This run uses the IHP SG13G2 PDK with a modified .lib file. The gates' delay, capacitance and power values were changed, so the results differ from those of the original IHP SG13G2. The other PDK files (.lef, .gds, wire RC) are unchanged.

==> src/rtl/sprite_collision_detector.sv <==
// Pixel-accurate player/enemy sprite collision detector.
// Counts overlapping opaque pixels per frame and raises a sticky hit at frame end.
module sprite_collision_detector #(
    parameter int         H_ACTIVE        = 640,
    parameter int         V_ACTIVE        = 480,
    parameter int         P_W             = 80,
    parameter int         P_H             = 121,
    parameter int         E_W             = 80,
    parameter int         E_H             = 121,
    parameter logic [2:0] TRANSPARENT     = 3'b000,
    parameter int         THRESHOLD       = 16,
    parameter int         COOLDOWN_FRAMES = 2
) (
    input  logic        clk,
    input  logic        reset,
    input  logic [9:0]  hcount,
    input  logic [9:0]  vcount,
    input  logic [9:0]  player_x,
    input  logic [9:0]  player_y,
    input  logic [2:0]  player_data,
    input  logic [9:0]  enemy_x,
    input  logic [9:0]  enemy_y,
    input  logic [2:0]  enemy_data,
    input  logic        ack,
    output logic        collision,
    output logic        collision_pulse,
    output logic [15:0] overlap_count,
    output logic [9:0]  hit_x,
    output logic [9:0]  hit_y
);

    typedef enum logic [1:0] {
        ARMED    = 2'd0,
        HIT      = 2'd1,
        COOLDOWN = 2'd2
    } state_t;

    localparam logic [10:0] H_ACT11  = 11'(H_ACTIVE);
    localparam logic [10:0] V_ACT11  = 11'(V_ACTIVE);
    localparam logic [9:0]  V_ACT10  = 10'(V_ACTIVE);
    localparam logic [10:0] P_W11    = 11'(P_W);
    localparam logic [10:0] P_H11    = 11'(P_H);
    localparam logic [10:0] E_W11    = 11'(E_W);
    localparam logic [10:0] E_H11    = 11'(E_H);
    localparam logic [15:0] THRESH16 = 16'(THRESHOLD);
    localparam logic [3:0]  CD_INIT  = 4'(COOLDOWN_FRAMES);

    // Half-open interval test, widened to 11 bits so origin+size never wraps.
    function automatic logic in_span(input logic [9:0] pos, input logic [9:0] origin,
                                     input logic [10:0] size);
        logic [10:0] pos11;
        logic [10:0] org11;
        pos11 = {1'b0, pos};
        org11 = {1'b0, origin};
        return (pos11 >= org11) && (pos11 < (org11 + size));
    endfunction

    function automatic logic [15:0] sat_inc(input logic [15:0] value);
        return (value == 16'hFFFF) ? value : value + 16'd1;
    endfunction

    // Stage p0: register video position, sprite positions and pixel colours
    logic [9:0] hcount_p0;
    logic [9:0] vcount_p0;
    logic [9:0] player_x_p0;
    logic [9:0] player_y_p0;
    logic [9:0] enemy_x_p0;
    logic [9:0] enemy_y_p0;
    logic [2:0] player_data_p0;
    logic [2:0] enemy_data_p0;
    logic       vld_p0;

    always_ff @(posedge clk) begin
        hcount_p0      <= hcount;
        vcount_p0      <= vcount;
        player_x_p0    <= player_x;
        player_y_p0    <= player_y;
        enemy_x_p0     <= enemy_x;
        enemy_y_p0     <= enemy_y;
        player_data_p0 <= player_data;
        enemy_data_p0  <= enemy_data;
        vld_p0         <= ({1'b0, hcount} < H_ACT11) && ({1'b0, vcount} < V_ACT11);
    end

    // Stage p1: overlap qualification, frame-end detection and hit state
    logic in_player_p0;
    logic in_enemy_p0;
    logic overlap_p0;
    logic frame_end_cond;
    logic frame_end_q;
    logic frame_end;

    assign in_player_p0   = in_span(hcount_p0, player_x_p0, P_W11) &&
                            in_span(vcount_p0, player_y_p0, P_H11);
    assign in_enemy_p0    = in_span(hcount_p0, enemy_x_p0, E_W11) &&
                            in_span(vcount_p0, enemy_y_p0, E_H11);
    assign overlap_p0     = vld_p0 && in_player_p0 && in_enemy_p0 &&
                            (player_data_p0 != TRANSPARENT) &&
                            (enemy_data_p0 != TRANSPARENT);
    assign frame_end_cond = (vcount_p0 == V_ACT10) && (hcount_p0 == 10'd0);
    assign frame_end      = frame_end_cond && !frame_end_q;

    state_t      state;
    logic [15:0] acc;
    logic        first_hit;
    logic [3:0]  cooldown;
    logic [9:0]  shadow_x;
    logic [9:0]  shadow_y;
    logic        shadow_load;

    assign shadow_load = reset && !frame_end && overlap_p0 && !first_hit;

    always_ff @(posedge clk) begin
        if (shadow_load) begin
            shadow_x <= hcount_p0;
            shadow_y <= vcount_p0;
        end
    end

    always_ff @(posedge clk) begin
        if (!reset) begin
            state           <= ARMED;
            collision       <= 1'b0;
            collision_pulse <= 1'b0;
            overlap_count   <= 16'd0;
            hit_x           <= 10'd0;
            hit_y           <= 10'd0;
            acc             <= 16'd0;
            first_hit       <= 1'b0;
            cooldown        <= 4'd0;
            frame_end_q     <= 1'b0;
        end else begin
            collision_pulse <= 1'b0;
            frame_end_q     <= frame_end_cond;

            if (frame_end) begin
                overlap_count <= acc;
                acc           <= 16'd0;
                first_hit     <= 1'b0;
            end else if (overlap_p0) begin
                acc <= sat_inc(acc);
                if (!first_hit) begin
                    first_hit <= 1'b1;
                end
            end

            case (state)
                ARMED: begin
                    if (frame_end && (acc >= THRESH16)) begin
                        state           <= HIT;
                        collision       <= 1'b1;
                        collision_pulse <= 1'b1;
                        hit_x           <= shadow_x;
                        hit_y           <= shadow_y;
                    end
                end
                HIT: begin
                    // ack takes priority over a coincident frame end: no re-hit this frame.
                    if (ack) begin
                        collision <= 1'b0;
                        if (COOLDOWN_FRAMES > 0) begin
                            cooldown <= CD_INIT;
                            state    <= COOLDOWN;
                        end else begin
                            state <= ARMED;
                        end
                    end
                end
                COOLDOWN: begin
                    if (frame_end) begin
                        if (cooldown <= 4'd1) begin
                            cooldown <= 4'd0;
                            state    <= ARMED;
                        end else begin
                            cooldown <= cooldown - 4'd1;
                        end
                    end
                end
                default: begin
                    state <= ARMED;
                end
            endcase
        end
    end

endmodule

==> config.mk <==
export PLATFORM = ihp-sg13g2
export DESIGN_NAME = sprite_collision_detector
export DESIGN_NICKNAME = d
export VERILOG_FILES = /design/src/rtl/sprite_collision_detector.sv
export SDC_FILE = /design/constraint.sdc
export NUM_CORES = 1
export LEC_CHECK = 0
export BUFFER_PORTS_ARGS = -buffer_cell sg13g2_buf_1
export CAP_MARGIN = 20
export CORE_ASPECT_RATIO = 1.2
export CORE_MARGIN = 20
export CORE_UTILIZATION = 50
export CTS_BUF_LIST = sg13g2_buf_2
export CTS_CLUSTER_SIZE = 5
export DETAILED_ROUTE_END_ITERATION = 12
export LIB_FILES = /design/modified/sg13g2_stdcell_typ_1p20V_25C.lib
export MAX_ROUTING_LAYER = Metal4
export PLACE_DENSITY = 0.76
export SYNTH_ARGS = -nofsm -noshare
export SYNTH_HDL_FRONTEND = slang
export SYNTH_SLANG_ARGS = --single-unit
==> constraint.sdc <==
create_clock -name clk -period 1.8 [get_ports clk]
set_input_delay 0.54 -clock clk [delete_from_list [all_inputs] [get_ports clk]]
set_output_delay 0.54 -clock clk [all_outputs]
set_load 0.03 [all_outputs]
==> ihp-sg13g2_excerpts/config.mk <==
# From ihp-sg13g2/config.mk (excerpt)
# A value set with ?= is a default, which the design's own settings replace.
export DONT_USE_CELLS += \
sg13g2_lgcp_1 \
sg13g2_sighold \
sg13g2_slgcp_1 \
sg13g2_dfrbp_2
export CORE_MARGIN ?= 17.5
export PLACE_DENSITY ?= 0.65
export MIN_ROUTING_LAYER    ?= Metal2
export MAX_ROUTING_LAYER    ?= Metal5
==> ihp-sg13g2_excerpts/tech.lef <==
# From ihp-sg13g2/lef/sg13g2_tech.lef (excerpt)
LAYER Metal2
  TYPE ROUTING ;
  DIRECTION VERTICAL ;
  PITCH 0.48 ;
  WIDTH 0.20 ;
END Metal2
LAYER Metal3
  TYPE ROUTING ;
  DIRECTION HORIZONTAL ;
  PITCH 0.42 ;
  WIDTH 0.20 ;
END Metal3
LAYER Metal4
  TYPE ROUTING ;
  DIRECTION VERTICAL ;
  PITCH 0.48 ;
  WIDTH 0.20 ;
END Metal4
LAYER Metal5
  TYPE ROUTING ;
  DIRECTION HORIZONTAL ;
  PITCH 0.42 ;
  WIDTH 0.20 ;
END Metal5
# From ihp-sg13g2/lef/sg13g2_stdcell.lef (excerpt)
SITE CoreSite
  CLASS CORE ;
  SIZE 0.48 BY 3.78 ;
END CoreSite
==> ihp-sg13g2_excerpts/setRC.tcl <==
# From ihp-sg13g2/setRC.tcl (excerpt)
# kohm/um and pF/um, for estimates until the routed wires are extracted.
set_layer_rc -layer Metal2 -resistance 2.53519E-03 -capacitance 1.69121E-04
set_layer_rc -layer Metal3 -resistance 1.54329E-03 -capacitance 1.82832E-04
set_layer_rc -layer Metal4 -resistance 6.31424E-04 -capacitance 1.66454E-04
set_layer_rc -layer Metal5 -resistance 6.84051E-04 -capacitance 8.57431E-05
set_wire_rc -signal -resistance 2.07259E-03 -capacitance 1.73072E-04
set_wire_rc -clock -resistance 2.48603E-03 -capacitance 1.44812E-04
==> ihp-sg13g2_excerpts/modified/cells.lib <==
/* Modified .lib (not the original IHP SG13G2 values) */
/* An excerpt, not the whole library; the values are the modified ones that the flow read. It holds,
   for a selection of cell families, the type with the most total area after synthesis of run 1.
   Some cells of the worst setup path after synthesis of run 1 are included. Delay tables are given
   for some arcs of that path, cut to the rows and columns near its slews and loads. Where several
   tables fit an arc's edges, the slowest sets its delay; tables that set no delay on this path are
   left out. Further tables are examples, with their first few index points only. Everything else is
   left out. */
/* /design/modified/sg13g2_stdcell_typ_1p20V_25C.lib (modified) */
library (sg13g2_stdcell_typ_1p20V_25C) {
  delay_model : table_lookup;
  capacitive_load_unit (1,pf);
  leakage_power_unit : "1pW";
  time_unit : "1ns";
  voltage_unit : "1V";
  input_threshold_pct_fall : 50;
  input_threshold_pct_rise : 50;
  nom_voltage : 1.2;
  output_threshold_pct_fall : 50;
  output_threshold_pct_rise : 50;
  slew_lower_threshold_pct_fall : 20;
  slew_lower_threshold_pct_rise : 20;
  slew_upper_threshold_pct_fall : 80;
  slew_upper_threshold_pct_rise : 80;
  power_lut_template (POWER_7x7ds1) {
    variable_1 : input_transition_time;
    variable_2 : total_output_net_capacitance;
  }
  lu_table_template (TIMING_DELAY_7x7ds1) {
    variable_1 : input_net_transition;
    variable_2 : total_output_net_capacitance;
  }
  power_lut_template (passive_POWER_7x1ds1) {
    variable_1 : input_transition_time;
  }
  cell (sg13g2_a21o_1) {
    area : 12.7008;
    pin (X) {
      direction : "output";
      function : "((A1*A2)+B1)";
      max_capacitance : 0.3;
      timing () {
        related_pin : "A1";
        timing_sense : positive_unate;
        timing_type : combinational;
        when : "!B1";
        cell_rise (TIMING_DELAY_7x7ds1) {
          index_1 ("0.0186, 0.0966, 0.174");
          index_2 ("0.001, 0.0234");
          values ( \
            "0.103384, 0.193869", \
            "0.149303, 0.239948", \
            "0.181846, 0.273928" \
          );
        }
      }
    }
    pin (A1) {
      direction : "input";
      capacitance : 0.00220124;
      rise_capacitance : 0.00219508;
      fall_capacitance : 0.0022074;
    }
    pin (A2) {
      direction : "input";
      capacitance : 0.00227395;
      rise_capacitance : 0.00230963;
      fall_capacitance : 0.00223826;
    }
    pin (B1) {
      direction : "input";
      capacitance : 0.00213162;
      rise_capacitance : 0.00218373;
      fall_capacitance : 0.00207952;
    }
  }
  cell (sg13g2_a21oi_1) {
    area : 9.072;
    cell_leakage_power : 217.506;
    pin (Y) {
      direction : "output";
      function : "!((A1*A2)+B1)";
      max_capacitance : 0.3;
      internal_power () {
        related_pin : "B1";
        rise_power (POWER_7x7ds1) {
          index_1 ("0.0186, 0.0966, 0.174");
          index_2 ("0.001, 0.0234, 0.039");
          values ( \
            "0.00317488, 0.00380834, 0.0037499", \
            "0.00309073, 0.00345601, 0.00352401", \
            "0.00330875, 0.00334764, 0.00343188" \
          );
        }
      }
    }
    pin (A1) {
      direction : "input";
      capacitance : 0.00244128;
      rise_capacitance : 0.0024186;
      fall_capacitance : 0.00246396;
    }
    pin (A2) {
      direction : "input";
      capacitance : 0.00247009;
      rise_capacitance : 0.00250761;
      fall_capacitance : 0.00243256;
    }
    pin (B1) {
      direction : "input";
      capacitance : 0.00233141;
      rise_capacitance : 0.00238853;
      fall_capacitance : 0.00227431;
    }
  }
  cell (sg13g2_a221oi_1) {
    area : 14.5152;
    pin (Y) {
      direction : "output";
      function : "!((A1*A2)+(B1*B2)+C1)";
      max_capacitance : 0.3;
      timing () {
        related_pin : "B2";
        timing_sense : negative_unate;
        timing_type : combinational;
        when : "(A1 * !A2 * B1 * !C1)";
        cell_rise (TIMING_DELAY_7x7ds1) {
          index_1 ("0.0186, 0.0966, 0.174");
          index_2 ("0.001, 0.0234");
          values ( \
            "0.13739, 0.392832", \
            "0.174422, 0.432115", \
            "0.201586, 0.466356" \
          );
        }
      }
    }
    pin (A1) {
      direction : "input";
      capacitance : 0.00240291;
      rise_capacitance : 0.00238241;
      fall_capacitance : 0.0024234;
    }
    pin (A2) {
      direction : "input";
      capacitance : 0.002432;
      rise_capacitance : 0.00247112;
      fall_capacitance : 0.00239289;
    }
    pin (B1) {
      direction : "input";
      capacitance : 0.00236887;
      rise_capacitance : 0.00236213;
      fall_capacitance : 0.00237561;
    }
    pin (B2) {
      direction : "input";
      capacitance : 0.00244668;
      rise_capacitance : 0.00249905;
      fall_capacitance : 0.00239431;
    }
    pin (C1) {
      direction : "input";
      capacitance : 0.00231328;
      rise_capacitance : 0.00237603;
      fall_capacitance : 0.00225053;
    }
  }
  cell (sg13g2_and2_1) {
    area : 9.072;
    cell_leakage_power : 222.928;
    pin (X) {
      direction : "output";
      function : "(A*B)";
      max_capacitance : 0.3;
      timing () {
        related_pin : "B";
        timing_sense : positive_unate;
        timing_type : combinational;
        cell_rise (TIMING_DELAY_7x7ds1) {
          index_1 ("0.0186, 0.0966");
          index_2 ("0.001, 0.0234");
          values ( \
            "0.051731, 0.101986", \
            "0.0743009, 0.125132" \
          );
        }
      }
    }
    pin (A) {
      direction : "input";
      capacitance : 0.00193235;
      rise_capacitance : 0.00193372;
      fall_capacitance : 0.00193096;
    }
    pin (B) {
      direction : "input";
      capacitance : 0.00192745;
      rise_capacitance : 0.00196802;
      fall_capacitance : 0.00188688;
    }
  }
  cell (sg13g2_buf_1) {
    area : 7.2576;
    cell_leakage_power : 120.246;
    pin (X) {
      direction : "output";
      function : "A";
      max_capacitance : 0.3;
    }
    pin (A) {
      direction : "input";
      capacitance : 0.00242183;
      rise_capacitance : 0.00245322;
      fall_capacitance : 0.00239043;
    }
  }
  cell (sg13g2_buf_8) {
    area : 23.5872;
    pin (X) {
      direction : "output";
      function : "A";
      max_capacitance : 2.4;
      timing () {
        related_pin : "A";
        timing_sense : positive_unate;
        timing_type : combinational;
        cell_rise (TIMING_DELAY_7x7ds1) {
          index_1 ("0.0186, 0.0966");
          index_2 ("0.001, 0.1872");
          values ( \
            "0.0441376, 0.101682", \
            "0.074006, 0.132479" \
          );
        }
      }
    }
    pin (A) {
      direction : "input";
      capacitance : 0.00916538;
      rise_capacitance : 0.00931847;
      fall_capacitance : 0.00901231;
    }
  }
  cell (sg13g2_dfrbpq_1) {
    area : 48.9888;
    cell_leakage_power : 689.197;
    pin (Q) {
      direction : "output";
      function : "IQ";
      max_capacitance : 0.3;
      timing () {
        related_pin : "CLK";
        timing_sense : non_unate;
        timing_type : rising_edge;
        cell_rise (TIMING_DELAY_7x7ds1) {
          index_1 ("0.0186, 0.0966");
          index_2 ("0.001, 0.0234");
          values ( \
            "0.181322, 0.257005", \
            "0.224904, 0.301254" \
          );
        }
      }
    }
    pin (CLK) {
      direction : "input";
      capacitance : 0.00240962;
      rise_capacitance : 0.00258333;
      fall_capacitance : 0.00220696;
      internal_power () {
        rise_power (passive_POWER_7x1ds1) {
          index_1 ("0.0186, 0.0966, 0.174");
          values ( \
            "0.017233, 0.0166304, 0.0166716" \
          );
        }
      }
    }
    pin (D) {
      direction : "input";
      capacitance : 0.00123507;
      rise_capacitance : 0.00122629;
      fall_capacitance : 0.00124386;
    }
    pin (RESET_B) {
      direction : "input";
      capacitance : 0.00442539;
      rise_capacitance : 0.00443403;
      fall_capacitance : 0.00441819;
    }
    ff (IQ,IQN) {
      clear : "RESET_B'";
      clocked_on : "CLK";
      next_state : "D";
    }
  }
  cell (sg13g2_inv_1) {
    area : 5.4432;
    cell_leakage_power : 68.0435;
    pin (Y) {
      direction : "output";
      function : "!(A)";
      max_capacitance : 0.3;
      timing () {
        related_pin : "A";
        timing_sense : negative_unate;
        timing_type : combinational;
        cell_rise (TIMING_DELAY_7x7ds1) {
          index_1 ("0.0186, 0.0966");
          index_2 ("0.001, 0.0234, 0.039");
          values ( \
            "0.0277623, 0.114611, 0.172985", \
            "0.0537751, 0.171962, 0.232662" \
          );
        }
      }
    }
    pin (A) {
      direction : "input";
      capacitance : 0.00243733;
      rise_capacitance : 0.00248132;
      fall_capacitance : 0.00239335;
    }
  }
  cell (sg13g2_mux2_1) {
    area : 18.144;
    cell_leakage_power : 339.948;
    pin (X) {
      direction : "output";
      function : "(!S*A0)+(S*A1)";
      max_capacitance : 0.3;
      timing () {
        related_pin : "A0";
        timing_sense : positive_unate;
        timing_type : combinational;
        cell_rise (TIMING_DELAY_7x7ds1) {
          index_1 ("0.0186, 0.0966, 0.174");
          index_2 ("0.001, 0.0234");
          values ( \
            "0.0699862, 0.132546", \
            "0.101446, 0.1643", \
            "0.122854, 0.1865" \
          );
        }
      }
    }
    pin (A0) {
      direction : "input";
      capacitance : 0.0025303;
      rise_capacitance : 0.00256894;
      fall_capacitance : 0.00249165;
    }
    pin (A1) {
      direction : "input";
      capacitance : 0.002625;
      rise_capacitance : 0.00266348;
      fall_capacitance : 0.00258651;
    }
    pin (S) {
      direction : "input";
      capacitance : 0.00459578;
      rise_capacitance : 0.0046379;
      fall_capacitance : 0.00455367;
    }
  }
  cell (sg13g2_nand2b_1) {
    area : 9.072;
    cell_leakage_power : 176.207;
    pin (Y) {
      direction : "output";
      function : "!(!A_N*B)";
      max_capacitance : 0.3;
      internal_power () {
        related_pin : "B";
        rise_power (POWER_7x7ds1) {
          index_1 ("0.0186, 0.0966");
          index_2 ("0.001, 0.0234");
          values ( \
            "0.00256672, 0.00275908", \
            "0.00238497, 0.00259337" \
          );
        }
      }
    }
    pin (A_N) {
      direction : "input";
      capacitance : 0.0019507;
      rise_capacitance : 0.00197673;
      fall_capacitance : 0.00192467;
    }
    pin (B) {
      direction : "input";
      capacitance : 0.00263207;
      rise_capacitance : 0.00273503;
      fall_capacitance : 0.00252912;
    }
  }
  cell (sg13g2_nand3_1) {
    area : 9.072;
    pin (Y) {
      direction : "output";
      function : "!(A*B*C)";
      max_capacitance : 0.3;
      timing () {
        related_pin : "C";
        timing_sense : negative_unate;
        timing_type : combinational;
        cell_fall (TIMING_DELAY_7x7ds1) {
          index_1 ("0.0186, 0.0966, 0.174");
          index_2 ("0.001, 0.0234, 0.039");
          values ( \
            "0.0554366, 0.186738, 0.27688", \
            "0.0804061, 0.21705, 0.307675", \
            "0.0968923, 0.242678, 0.334497" \
          );
        }
      }
    }
    pin (A) {
      direction : "input";
      capacitance : 0.0025054;
      rise_capacitance : 0.00253669;
      fall_capacitance : 0.00247411;
    }
    pin (B) {
      direction : "input";
      capacitance : 0.00261826;
      rise_capacitance : 0.00270997;
      fall_capacitance : 0.00252654;
    }
    pin (C) {
      direction : "input";
      capacitance : 0.00259188;
      rise_capacitance : 0.00269722;
      fall_capacitance : 0.00248654;
    }
  }
  cell (sg13g2_nor2b_1) {
    area : 9.072;
    cell_leakage_power : 169.335;
    pin (Y) {
      direction : "output";
      function : "!(A+!B_N)";
      max_capacitance : 0.3;
      timing () {
        related_pin : "A";
        timing_sense : negative_unate;
        timing_type : combinational;
        cell_rise (TIMING_DELAY_7x7ds1) {
          index_1 ("0.0186, 0.0966, 0.174");
          index_2 ("0.001, 0.0234, 0.039");
          values ( \
            "0.0261383, 0.124385, 0.191109", \
            "0.043108, 0.150486, 0.217296", \
            "0.0522561, 0.175233, 0.243097" \
          );
        }
      }
    }
    pin (A) {
      direction : "input";
      capacitance : 0.00283578;
      rise_capacitance : 0.00290746;
      fall_capacitance : 0.00276409;
    }
    pin (B_N) {
      direction : "input";
      capacitance : 0.00219795;
      rise_capacitance : 0.00222725;
      fall_capacitance : 0.00216867;
    }
  }
  cell (sg13g2_o21ai_1) {
    area : 9.072;
    cell_leakage_power : 143.103;
    pin (Y) {
      direction : "output";
      function : "!((A1+A2)*B1)";
      max_capacitance : 0.3;
      timing () {
        related_pin : "A1";
        timing_sense : negative_unate;
        timing_type : combinational;
        cell_rise (TIMING_DELAY_7x7ds1) {
          index_1 ("0.0186, 0.0966, 0.174");
          index_2 ("0.001, 0.0234, 0.039");
          values ( \
            "0.0768677, 0.257171, 0.380632", \
            "0.109651, 0.294437, 0.418223", \
            "0.130967, 0.32633, 0.450569" \
          );
        }
      }
    }
    pin (A1) {
      direction : "input";
      capacitance : 0.00333783;
      rise_capacitance : 0.00342954;
      fall_capacitance : 0.00324613;
    }
    pin (A2) {
      direction : "input";
      capacitance : 0.00330719;
      rise_capacitance : 0.00349226;
      fall_capacitance : 0.00312212;
    }
    pin (B1) {
      direction : "input";
      capacitance : 0.00317753;
      rise_capacitance : 0.00326662;
      fall_capacitance : 0.00308844;
    }
  }
  cell (sg13g2_or4_1) {
    area : 14.5152;
    cell_leakage_power : 230.843;
    pin (X) {
      direction : "output";
      function : "(A+B+C+D)";
      max_capacitance : 0.3;
      timing () {
        related_pin : "C";
        timing_sense : positive_unate;
        timing_type : combinational;
        cell_fall (TIMING_DELAY_7x7ds1) {
          index_1 ("0.0186, 0.0966, 0.174");
          index_2 ("0.001, 0.0234");
          values ( \
            "0.194498, 0.295866", \
            "0.224482, 0.326597", \
            "0.24948, 0.352595" \
          );
        }
      }
    }
    pin (A) {
      direction : "input";
      capacitance : 0.00214792;
      rise_capacitance : 0.00215885;
      fall_capacitance : 0.00213698;
    }
    pin (B) {
      direction : "input";
      capacitance : 0.00207263;
      rise_capacitance : 0.00210177;
      fall_capacitance : 0.00204351;
    }
    pin (C) {
      direction : "input";
      capacitance : 0.00204544;
      rise_capacitance : 0.00208776;
      fall_capacitance : 0.00200314;
    }
    pin (D) {
      direction : "input";
      capacitance : 0.0019773;
      rise_capacitance : 0.00206385;
      fall_capacitance : 0.00189075;
    }
  }
  cell (sg13g2_tiehi) {
    area : 7.2576;
    cell_leakage_power : 60.9694;
    pin (L_HI) {
      direction : "output";
      function : "1";
    }
  }
  cell (sg13g2_xnor2_1) {
    area : 14.5152;
    cell_leakage_power : 297.994;
    pin (Y) {
      direction : "output";
      function : "!(A^B)";
      max_capacitance : 0.3;
      timing () {
        related_pin : "A";
        timing_sense : non_unate;
        timing_type : combinational;
        cell_rise (TIMING_DELAY_7x7ds1) {
          index_1 ("0.0186, 0.0966, 0.174");
          index_2 ("0.001, 0.0234, 0.039");
          values ( \
            "0.0620116, 0.212513, 0.315036", \
            "0.0934091, 0.249185, 0.352122", \
            "0.112914, 0.280858, 0.384685" \
          );
        }
      }
    }
    pin (A) {
      direction : "input";
      capacitance : 0.00477852;
      rise_capacitance : 0.00480673;
      fall_capacitance : 0.00475031;
    }
    pin (B) {
      direction : "input";
      capacitance : 0.00432506;
      rise_capacitance : 0.00434317;
      fall_capacitance : 0.00430696;
    }
  }
}
The following results are with the modified .lib, not the original.
# The excerpt's cells in the synthesized netlist of run 1
[synth_cell_usage]
columns = ["cell_type", "n", "total_area_um2"]
rows = [
  ["dfrbpq_1", 149, 7299.3],
  ["a21oi_1", 67, 607.8],
  ["nand2b_1", 65, 589.7],
  ["mux2_1", 27, 489.9],
  ["o21ai_1", 54, 489.9],
  ["nor2b_1", 33, 299.4],
  ["nand3_1", 32, 290.3],
  ["buf_1", 35, 254.0],
  ["a221oi_1", 16, 232.2],
  ["inv_1", 36, 196.0],
  ["or4_1", 13, 188.7],
  ["and2_1", 20, 181.4],
  ["a21o_1", 6, 76.2],
  ["xnor2_1", 5, 72.6],
  ["buf_8", 2, 47.2],
  ["tiehi", 1, 7.3],
  ["types not in the excerpt (17)", 225, 2106.1],
  ["all cells", 786, 13428.0],
]

# Worst setup path after synthesis of run 1, arc by arc
# No wires, ideal clock.
[synth_path_start]
kind = "reg2reg"
launch_clk_at_ns = 0.0000
[synth_path_arcs]
columns = ["cell_type", "arc", "edges", "in_slew_ns", "fanout", "load_cap_pF", "arc_delay_ns", "t_out_ns"]
rows = [
  ["dfrbpq_1", "CLK -> Q", "rise -> rise", 0.0000, 1, 0.0093, 0.1990, 0.1990],
  ["buf_8", "A -> X", "rise -> rise", 0.0569, 7, 0.0220, 0.0654, 0.2644],
  ["a21o_1", "A1 -> X", "rise -> rise", 0.0207, 1, 0.0028, 0.1121, 0.3765],
  ["buf_2", "A -> X", "rise -> rise", 0.0367, 5, 0.0134, 0.0662, 0.4426],
  ["and2_1", "B -> X", "rise -> rise", 0.0313, 1, 0.0028, 0.0596, 0.5022],
  ["buf_2", "A -> X", "rise -> rise", 0.0206, 5, 0.0146, 0.0614, 0.5636],
  ["nand4_1", "D -> Y", "rise -> fall", 0.0327, 1, 0.0024, 0.0958, 0.6594],
  ["a221oi_1", "B2 -> Y", "fall -> rise", 0.0689, 1, 0.0019, 0.1719, 0.8313],
  ["and4_1", "C -> X", "rise -> rise", 0.1233, 1, 0.0019, 0.1277, 0.9590],
  ["and4_1", "C -> X", "rise -> rise", 0.0260, 1, 0.0027, 0.1056, 1.0646],
  ["nand3_1", "C -> Y", "rise -> fall", 0.0279, 2, 0.0065, 0.0910, 1.1556],
  ["buf_4", "A -> X", "fall -> fall", 0.0833, 10, 0.0281, 0.0889, 1.2445],
  ["buf_8", "A -> X", "fall -> fall", 0.0300, 10, 0.0258, 0.0610, 1.3055],
  ["or4_1", "C -> X", "fall -> fall", 0.0202, 1, 0.0025, 0.2019, 1.5073],
  ["nand2_1", "B -> Y", "fall -> rise", 0.0475, 1, 0.0012, 0.0356, 1.5430],
]
[synth_capture]
arrival_time_ns = 1.5430
t_required_ns = 1.6644
slack_ns = 0.1214

The following results are with the modified .lib, not the original.
==> results.json, run 1 <==
{
  "yosys.area.top_type": "dfrbpq_1",
  "yosys.cell_count.top_type": "dfrbpq_1",
  "hp-start": "vcount[4]",
  "post-route-min-period_ns": 1.79,
  "cp_top_family": "simple AND/OR/NAND/NOR gates",
  "avgSynthCellArea_um2": 17.1,
  "drv_fanout": 1,
  "wirelength_mm": 24.3,
  "io_buffer_count": 106,
  "clock_skew_ns": 0.0135,
  "cts_inserted_buffers": 49,
  "critPathMaxStageDelay_ns": 0.23,
  "cpMaxStageDelayCell": "dfrbpq_2",
  "hold-path-endpoint": "vcount_p0[4]$_DFF_P_",
  "cts.clk_slew.worst_paths_ns": 0.05,
  "maxCapViolCount": 0,
  "fin_crit_sh_pct": 99.5,
  "area_delta_synth_final_pct": 22.5,
  "worst_setup_path_start_kind": "flop",
  "rsz0062_at_grt": "true",
  "p_leak_nw": 749,
  "dp_hpwl_mm": 18.9,
  "r2r_end": "acc[11]$_SDFFE_PP0P_",
  "via_count": 6269,
  "worst-endpoint-arrival_ns": 1.98,
  "antenna_found_initial": 0,
  "hold_path_class": "input port to flop",
  "max-slew-margin-rel_pct": 91.0,
  "synth_top_cell_area_share_pct": 54.4,
  "synthFlopType": "dfrbpq_1",
  "gp_congestion": 0.665,
  "top_regs": "acc (16), overlap_count (16)",
  "crit_path_end_kind": "flop",
  "dieArea_um2": 41600,
  "powerDensity_nw_per_um2": 542,
  "antenna_cells": 0,
  "drtPass1Iterations": 4,
  "fmax_mhz": 558,
  "routedWlPerCell_um": 20.7,
  "clockRootBuffer": "buf_2",
  "crit_path_max_fanout": 8,
  "finalMaxSlewViolations": 0,
  "yosysSeqAreaShare_pct": 54.4,
  "yosys-top-cells-count": "dfrbpq_1 (149), nand2_1 (72), a21oi_1 (67)",
  "instances_no_fill": 1170,
  "violations": "max-fanout violations",
  "grt_pass1_vias": 6397,
  "drc_errors": 0,
  "grt_pass1_wl_mm": 39.2,
  "hold_path_depth": 1,
  "crit_chain": "nand3_1, buf_2, and4_1, o21ai_1, o21ai_1, o21ai_1, buf_2, and4_1, nand3_1, buf_4, buf_2, or3_1, a21oi_2",
  "ir_drop_mv": 7.68,
  "die_h_um": 220,
  "clockBufferDepth": 3,
  "r2r_cells": 13,
  "yosys-top-cells-area": "dfrbpq_1 (54%), a21oi_1 (4.5%), nand2b_1 (4.4%), nand2_1 (3.9%), mux2_1 (3.6%)",
  "yosysWarnings": 1,
  "setup_viol": 0,
  "drt_first_iter_violations": 270,
  "syn_area_um2": 13400,
  "crit_buf_inv": 4,
  "nets": 1230,
  "coreArea_um2": 26000,
  "status": "finished, violations left",
  "holdBufCountCts": 0,
  "multi_input_area_um2": 5520,
  "grt_overflow_total": 0,
  "ioPinCount": 107,
  "crit_type": "flop to flop",
  "dieWidth_um": 190,
  "clock_sinks": 149,
  "seqCellArea_um2": 7320,
  "critPathRequiredTime_ns": 1.99,
  "synthCells": 786,
  "fin_setup_tns_ns": 0,
  "grt_start_max_net_pins": 17,
  "cts_tree": "done",
  "layout-drive-gt1-share_pct": 8.89,
  "taps": 0,
  "r2r_setup_slack_ns": 0.009,
  "start_util_pct": 51.7,
  "synth_seq_cells": 149,
  "nFillCells": 1351,
  "ant_nets": 0,
  "placed_cells": 1098,
  "htree_levels": 5,
  "hold_viol": 0,
  "viasPerCell": 5.36,
  "worst_slew_pin_slew_ns": 0.224,
  "synth.distinct_cells": 33,
  "p_total_mw": 8.93,
  "rows": 46,
  "insertion_delay_ns": 0.34,
  "track_usage_pct": 11.1,
  "rr_startpoint": "enemy_y_p0[2]$_DFF_P_"
}
-- what timing repair did --
action | CTS | global route
gates resized for setup | 13 | 16
setup endpoints to repair | 34 | 40
pin swaps | 8 | 6
setup buffers | 8 | 6
-- power breakdown --
group | total, mW | internal, mW | switching, mW
logic | 0.419 | 0.216 | 0.203
registers | 7.09 | 7.05 | 0.0471
clock network | 1.41 | 0.652 | 0.759
total | 8.93 | 7.92 | 1.01
-- metal layers --
layer / global-route usage [%] / wire length, µm / vias up
Metal2: 20.9 / 13400 / 2669
Metal1: - / - / 3459
Metal4: 0.226 / 834 / 0
Metal5: - / 0 / -
Metal3: 11.8 / 10000 / 141
-- stage by stage --
step | hold slack [ns] | util [%] | setup slack (ns) | cell area, µm²
floorplan | 0.292 | - | 0.121 | 14500
global placement | 0.312 | 60.7 | -0.0671 | 15700
detailed placement | 0.313 | 60.7 | -0.144 | 15700
CTS | 0.240 | 63.0 | 0.00333 | 16300
global route | 0.205 | 63.4 | -0.147 | 16500
finish | 0.271 | 63.4 | 0.00912 | 16500
-- final cells by class --
class | instances | area share (%)
Sequential cell | 149 | 44.5
Clock buffer | 49 | 2.70
Timing Repair Buffer | 229 | 11.1
Multi-Input combinational cell | 546 | 33.5
Clock inverter | 11 | 0.364
Tie cell | 149 | 6.57
Inverter | 37 | 1.25
-- logic make-up (layout without fill, tap and decap cells) --
group,Yosys count,count (layout),share of synthesized area [%]
buffers and inverters,90,326,4.92
AOI/OAI and AO/OA,154,154,11.4
muxes,27,27,3.65
other,1,149,0.0540
DFF,149,149,54.4
and+or+nand+nor,358,358,24.9
xor gates and xnor gates,7,7,0.757
-- worst reg2reg max path: cells and delay by family, from the launching register on --
| kind | cells | stage delay (ns) |
|---|---|---|
| AOI/OAI and AO/OA | 4 | 0.42 |
| buffers and inverters | 4 | 0.37 |
| DFF | 1 | 0.23 |
| and+or+nand+nor | 5 | 0.62 |
-- how the worst max path moves through the flow --
stage                                      from                     to  slack, ns  cells past startpoint
after detailed placement   vcount_p0[1]$_DFF_P_   acc[12]$_SDFFE_PP0P_      -0.14                     12
after CTS                 enemy_y_p0[0]$_DFF_P_  shadow_x[1]$_DFFE_PP_      0.003                     14
after floorplan           enemy_x_p0[4]$_DFF_P_    acc[8]$_SDFFE_PP0P_       0.12                     14
after global routing      enemy_y_p0[0]$_DFF_P_   acc[11]$_SDFFE_PP0P_      -0.15                     13
after global placement     vcount_p0[1]$_DFF_P_  shadow_y[3]$_DFFE_PP_      -0.07                     13
final                     enemy_y_p0[2]$_DFF_P_   acc[11]$_SDFFE_PP0P_      0.009                     13
-- layout by cell type, fill, tap and decap left out, types with 3 or more instances in the layout --
cell | Yosys | layout
a21o_1 | 6 | 6
a21oi_1 | 67 | 61
a21oi_2 | 1 | 7
a221oi_1 | 16 | 16
a22oi_1 | 10 | 10
and2_1 | 20 | 20
and3_1 | 5 | 5
and4_1 | 8 | 8
buf_1 | 35 | 200
buf_2 | 14 | 70
buf_4 | 2 | 3
buf_8 | 2 | 4
dfrbpq_1 | 149 | 136
dfrbpq_2 | 0 | 13
inv_1 | 36 | 46
mux2_1 | 27 | 27
nand2_1 | 72 | 71
nand2b_1 | 65 | 65
nand3_1 | 32 | 32
nand3b_1 | 8 | 8
nand4_1 | 16 | 16
nor2_1 | 31 | 31
nor2b_1 | 33 | 33
nor3_1 | 15 | 14
nor4_1 | 24 | 23
o21ai_1 | 54 | 54
or2_1 | 6 | 6
or3_1 | 9 | 9
or4_1 | 13 | 13
tiehi | 1 | 149
xnor2_1 | 5 | 5
(Power assumes the default switching activity.)
==> inputs of run 2 (changes only) <==
==> constraint.sdc (replaced) <==
create_clock -name clk -period 2.1 [get_ports clk]
set_input_delay 0.63 -clock clk [delete_from_list [all_inputs] [get_ports clk]]
set_output_delay 0.63 -clock clk [all_outputs]
set_load 0.03 [all_outputs]
The following results are with the modified .lib, not the original.
==> run 2 against run 1 <==
Against the previous run: the run still ends with max-fanout violations unresolved; maximum frequency decreased by 8.0%; global-route usage decreased by 0.26 points; cell area decreased by 3.6%; sequential share of layout area increased by 1.6 points; combinational power decreased by 23%; worst setup slack improved by 0.14 ns; final cell count decreased by 4.6%.
==> results.json, run 2 (synthesized netlist as in run 1, its figures left out) <==
{
  "wirelength_mm": 23.8,
  "drt_first_iter_violations": 253,
  "ir_drop_mv": 5.46,
  "routed-wl-metal4_um": 801,
  "clock_skew_ns": 0.0153,
  "crit_path_end_kind": "flop",
  "hp-start": "state[1]$_SDFFE_PN0P_",
  "ioPinCount": 107,
  "p_total_mw": 7.60,
  "gp_congestion": 0.662,
  "setup_viol": 0,
  "antenna_cells": 0,
  "fin_crit_sh_pct": 92.7,
  "drc_errors": 0,
  "track_usage_pct": 10.8,
  "max-slew-margin-rel_pct": 89.3,
  "holdWs_ns": 0.317,
  "critPathRequiredTime_ns": 2.29,
  "wl_metal2_mm": 13.0,
  "fin_setup_tns_ns": 0,
  "start_util_pct": 51.7,
  "grt_pass1_vias": 6123,
  "hold_path_depth": 1,
  "cts.clk_slew.worst_paths_ns": 0.05,
  "drv_fanout": 1,
  "dieWidth_um": 190,
  "powerDensity_nw_per_um2": 479,
  "drtPass1Iterations": 4,
  "cts_tree": "done",
  "cts_inserted_buffers": 49,
  "crit_type": "flop to flop",
  "clockBufferDepth": 3,
  "crit_path_max_fanout": 7,
  "top_layer": "Metal4",
  "rsz0062_at_grt": "false",
  "post-route-min-period_ns": 1.95,
  "routedWlPerCell_um": 21.3,
  "final_core_util_pct": 61.1,
  "insertion_delay_ns": 0.34,
  "holdBufCountCts": 0,
  "violations": "max-fanout violations",
  "coreArea_um2": 26000,
  "nFillCells": 1423,
  "grt_overflow_total": 0,
  "worst_slew_pin_slew_ns": 0.268,
  "worst_setup_path_start_kind": "flop",
  "viasPerCell": 5.49,
  "taps": 0,
  "status": "finished, violations left",
  "r2r_setup_slack_ns": 0.15,
  "io_buffer_count": 106,
  "fin_area_um2": 15900,
  "layout-drive-gt1-share_pct": 6.27,
  "hold_viol": 0,
  "ant_nets": 0,
  "rows": 46,
  "clock_sinks": 149,
  "via_count": 6126,
  "nets": 1176,
  "die_h_um": 220,
  "grt_start_max_net_pins": 17,
  "hold_path_class": "flop to flop",
  "r2r_cells": 13,
  "finalMaxSlewViolations": 0,
  "antenna_found_initial": 0,
  "dieArea_um2": 41600,
  "place_area_um2": 15200,
  "top_regs": "acc (16), overlap_count (16)",
  "rr_startpoint": "vcount_p0[9]$_DFF_P_",
  "metal3_length_mm": 9.97,
  "worst-endpoint-arrival_ns": 2.14,
  "area_delta_synth_final_pct": 18.1,
  "layout_commonest_cell": "buf_1",
  "final_cell_mix": "buf_1 (170), tiehi (149), dfrbpq_1 (142)",
  "grt_pass1_wl_mm": 38.2,
  "p_leak_nw": 768,
  "dp_hpwl_mm": 18.8,
  "r2r_end": "acc[11]$_SDFFE_PP0P_",
  "maxCapViolCount": 0,
  "clockRootBuffer": "buf_2",
  "htree_levels": 5,
  "fmax_mhz": 514,
  "hold-path-endpoint": "state[0]$_SDFFE_PN0P_"
}
[run 2: cell types whose count changed in the layout (fill, tap and decap cells not counted), sizes merged]
cell and change:
buf -54
[run 2: how the worst max path moves through the flow]
stage / end / startpoint / cells past startpoint
after floorplan: acc[8]$_SDFFE_PP0P_ / enemy_x_p0[4]$_DFF_P_ / 14
after global placement: acc[5]$_SDFFE_PP0P_ / hcount_p0[2]$_DFF_P_ / 12
after detailed placement: acc[5]$_SDFFE_PP0P_ / hcount_p0[2]$_DFF_P_ / 12
after CTS: acc[5]$_SDFFE_PP0P_ / hcount_p0[2]$_DFF_P_ / 12
after global routing: acc[12]$_SDFFE_PP0P_ / hcount_p0[4]$_DFF_P_ / 13
final: acc[11]$_SDFFE_PP0P_ / vcount_p0[9]$_DFF_P_ / 13
[run 2: what timing repair did]
item / CTS / global route
pin swaps: 0 / 11
endpoints found under the setup margin: 19 / 33
gates resized for setup: 1 / 16
hold endpoints to repair: 0 / 0
setup buffers: 0 / 11
[run 2: worst max-delay path, stage by stage, from the launching register on]
cell and delay (ns):
dfrbpq_2 0.26, buf_1 0.08, nor2b_1 0.10, a21oi_2 0.07, or4_1 0.25, a221oi_1 0.15, and4_1 0.15, and4_1 0.10
nand3_1 0.13, buf_2 0.11, buf_1 0.07, buf_1 0.08, or3_1 0.17, a21oi_1 0.09
[run 2: per-layer routing]
layer / track usage, % / vias up
Metal4: 0 / 0
Metal3: 11.6 / 128
Metal2: 20.7 / 2630
Metal1: - / 3368
Metal5: - / -
[run 2: through the flow]
step	std cells	setup WS [ns]
floorplan	934	0.421
global placement	1045	-0.0272
detailed placement	1045	-0.0399
CTS	1105	0.0167
global route	1116	0.00316
finish	1116	0.153
[run 2: cell type report]
class / count / area [µm²] / share of cell area, %
clock buffer: 49 / 445 / 2.80
inverter: 37 / 212 / 1.34
multi-input combinational: 546 / 5470 / 34.5
timing repair buffer: 175 / 1280 / 8.06
sequential: 149 / 7310 / 46.1
tie: 149 / 1080 / 6.82
clock inverter: 11 / 59.9 / 0.377
[run 2: power breakdown]
part | switching (mW) | internal (mW) | total (mW)
sequential | 0.0471 | 6.04 | 6.09
clock | 0.633 | 0.558 | 1.19
combinational | 0.161 | 0.163 | 0.324
==> inputs of run 3 (changes only) <==
--- a/config.mk
+++ b/config.mk
@@ -5,6 +5,7 @@
 export SDC_FILE = /design/constraint.sdc
 export NUM_CORES = 1
 export LEC_CHECK = 0
+export ABC_AREA = 1
 export BUFFER_PORTS_ARGS = -buffer_cell sg13g2_buf_1
 export CAP_MARGIN = 20
 export CORE_ASPECT_RATIO = 1.2
@@ -15,7 +16,7 @@
 export DETAILED_ROUTE_END_ITERATION = 12
 export LIB_FILES = /design/modified/sg13g2_stdcell_typ_1p20V_25C.lib
 export MAX_ROUTING_LAYER = Metal4
-export PLACE_DENSITY = 0.76
+export PLACE_DENSITY = 0.75
 export SYNTH_ARGS = -nofsm -noshare
 export SYNTH_HDL_FRONTEND = slang
 export SYNTH_SLANG_ARGS = --single-unit
The following results are with the modified .lib, not the original.
==> run 3 against run 2 <==
Against the previous run: the run still ends with max-fanout violations unresolved; first-iteration DRC count rose by 2.4%; via count fell by 2.9%; core utilization fell by 2.0 points; critical endpoint is now hit_y[4]$_SDFFE_PN0P_; largest cell class unchanged.
==> results.json, run 3 <==
{
  "status": "finished, violations left",
  "violations": "max-fanout violations",
  "drtPass1Iterations": 4,
  "placed_cells": 1159,
  "clkPwrFrac_pct": 15.7,
  "instances_no_fill": 1219,
  "holdBufCountCts": 0,
  "combPwrFrac_pct": 4.4,
  "powerDensity_nw_per_um2": 482,
  "area_delta_synth_final_pct": 15.9,
  "yosysWarnings": 1,
  "final_cell_mix": "nor2_1 (242), dfrbpq_1 (149), tiehi (149)",
  "routed-wl-metal4_um": 412,
  "top_layer": "Metal4",
  "synthFlopType": "dfrbpq_1",
  "io_buffer_count": 106,
  "switching_share_pct": 11.1,
  "ir_drop_mv": 11.2,
  "finalMaxSlewViolations": 0,
  "crit_path_max_fanout": 8,
  "cts.clk_slew.worst_paths_ns": 0.05,
  "maxCapViolCount": 0,
  "grt_pass1_vias": 6102,
  "synth.distinct_cells": 32,
  "clockRootBuffer": "buf_2",
  "synth_top_cell_area_share_pct": 53.6,
  "synth_seq_cells": 149,
  "crit_buf_inv": 4,
  "post-route-min-period_ns": 1.77,
  "syn_area_um2": 13600,
  "cts_inserted_buffers": 49,
  "clockBufferDepth": 3,
  "synthCells": 909,
  "dieArea_um2": 42100,
  "fin_setup_tns_ns": 0,
  "hold_path_class": "flop to flop",
  "crit_chain": "inv_1, nor4_1, and2_1, nand4_1, or2_1, nor2_1, buf_1, inv_2, buf_1, nor2_1, nor3_1",
  "cp_top_family": "simple AND/OR/NAND/NOR gates",
  "fmax_mhz": 564,
  "grt_pass1_wl_mm": 36.5,
  "clock_sinks": 149,
  "antenna_found_initial": 0,
  "worst_setup_path_start_kind": "flop",
  "antenna_cells": 0,
  "die_h_um": 221,
  "taps": 0,
  "track_usage_pct": 10.3,
  "fin_crit_sh_pct": 84.5,
  "wl_metal2_mm": 12.1,
  "critPathMaxStageDelay_ns": 0.31,
  "gp_congestion": 0.662,
  "metal3_length_mm": 10.1,
  "rsz0062_at_grt": "false",
  "cts_tree": "done",
  "dp_hpwl_mm": 18.0,
  "rows": 47,
  "setup_viol": 0,
  "routedWlPerCell_um": 18.5,
  "insertion_delay_ns": 0.34,
  "yosys.cell_count.top_type": "nor2_1",
  "coreArea_um2": 26700,
  "clock_skew_ns": 0.0187,
  "worst_slew_pin_slew_ns": 0.253,
  "drv_fanout": 1,
  "layout_commonest_cell": "nor2_1",
  "crit_path_end_kind": "flop",
  "yosys-top-cells-area": "dfrbpq_1 (54%), nor2_1 (13%), nand2_1 (7.5%), nor2b_1 (5.1%), nor3_1 (3.8%)",
  "p_leak_nw": 798,
  "htree_levels": 5,
  "post_cts.repair.setup_buffers": 0,
  "avgSynthCellArea_um2": 15.0,
  "drc_errors": 0,
  "p_int_mw": 6.77,
  "ioPinCount": 107,
  "grt_start_max_net_pins": 17,
  "r2r_setup_slack_ns": 0.33,
  "holdWs_ns": 0.307,
  "max-slew-margin-rel_pct": 89.9,
  "hold_viol": 0,
  "grt_overflow_total": 0,
  "crit_type": "flop to flop",
  "ant_nets": 0,
  "seqPwrFrac_pct": 79.9,
  "drt_first_iter_violations": 259,
  "yosys.area.top_type": "dfrbpq_1",
  "viasPerCell": 4.88,
  "wirelength_mm": 22.6,
  "yosysSeqAreaShare_pct": 53.6,
  "cpMaxStageDelayCell": "dfrbpq_1",
  "start_util_pct": 51.1,
  "layout-drive-gt1-share_pct": 8.70,
  "worst-endpoint-arrival_ns": 1.98,
  "via_count": 5951,
  "critPathRequiredTime_ns": 2.30,
  "dieWidth_um": 191,
  "nets": 1279,
  "p_sw_mw": 0.842,
  "top_regs": "acc (16), overlap_count (16)",
  "cts_resized": 0,
  "yosys-top-cells-count": "nor2_1 (242), dfrbpq_1 (149), nand2_1 (141)"
}
run 3: worst register-to-register path: stages (launching register included):
cell	delay (ns)
dfrbpq_1	0.31
inv_1	0.21
nor4_1	0.12
and2_1	0.08
nand4_1	0.14
or2_1	0.24
nor2_1	0.06
buf_1	0.12
inv_2	0.13
buf_1	0.13
nor2_1	0.07
nor3_1	0.03
run 3: worst paths after layout:
path	startpoint	end	cells after the start
setup reg to reg	vcount_p0[8]$_DFF_P_	hit_y[4]$_SDFFE_PN0P_	11
setup / recovery	vcount_p0[8]$_DFF_P_	hit_y[4]$_SDFFE_PN0P_	11
hold / removal	shadow_x[6]$_DFFE_PP_	hit_x[6]$_SDFFE_PN0P_	2
hold reg to reg	shadow_x[6]$_DFFE_PP_	hit_x[6]$_SDFFE_PN0P_	2
run 3: kinds of logic (layout without fill, tap and decap cells):
logic type	after synthesis	after routing	share of synthesized area, %
other	1	149	0.0533
flip-flops	149	149	53.6
AO/OA/AOI/OAI	33	33	2.38
AND/OR/NAND/NOR	623	623	37.7
buffers and inverters	97	259	5.62
XOR/XNOR	6	6	0.639
run 3: routing by layer:
metal	track usage (%)	vias up
Metal3	11.9	56
Metal4	0.0855	0
Metal1	-	3418
Metal2	18.4	2477
Metal5	-	-
run 3: stage by stage:
stage | setup WS (ns) | power, mW | utilization, % | instance area, µm²
3_5_place_dp | 0.318 | 6.49 | 57.3 | 15300
5_1_grt | 0.0429 | 7.83 | 59.2 | 15800
3_3_place_gp | 0.344 | 6.48 | 57.3 | 15300
4_1_cts | 0.309 | 7.64 | 59.2 | 15800
6_report | 0.326 | 7.61 | 59.2 | 15800
2_1_floorplan | 0.718 | 6.41 | - | 14700
run 3: power groups by stage:
stage / clock network [mW] / registers, mW / logic (mW)
6_report: 1.19 / 6.09 / 0.337
5_1_grt: 1.36 / 6.08 / 0.381
4_1_cts: 1.23 / 6.08 / 0.334
3_5_place_dp: 0 / 6.15 / 0.332
3_3_place_gp: 0 / 6.15 / 0.328
2_1_floorplan: 0 / 6.13 / 0.284
run 3: cell type report:
type	instances	area, µm²
clock buffers	49	445
clock inverters	11	59.9
fillers	1575	10900
inverters	68	397
multi-input cells	662	5560
flip-flops and latches	149	7300
tie cells	149	1080
repair buffers	131	953
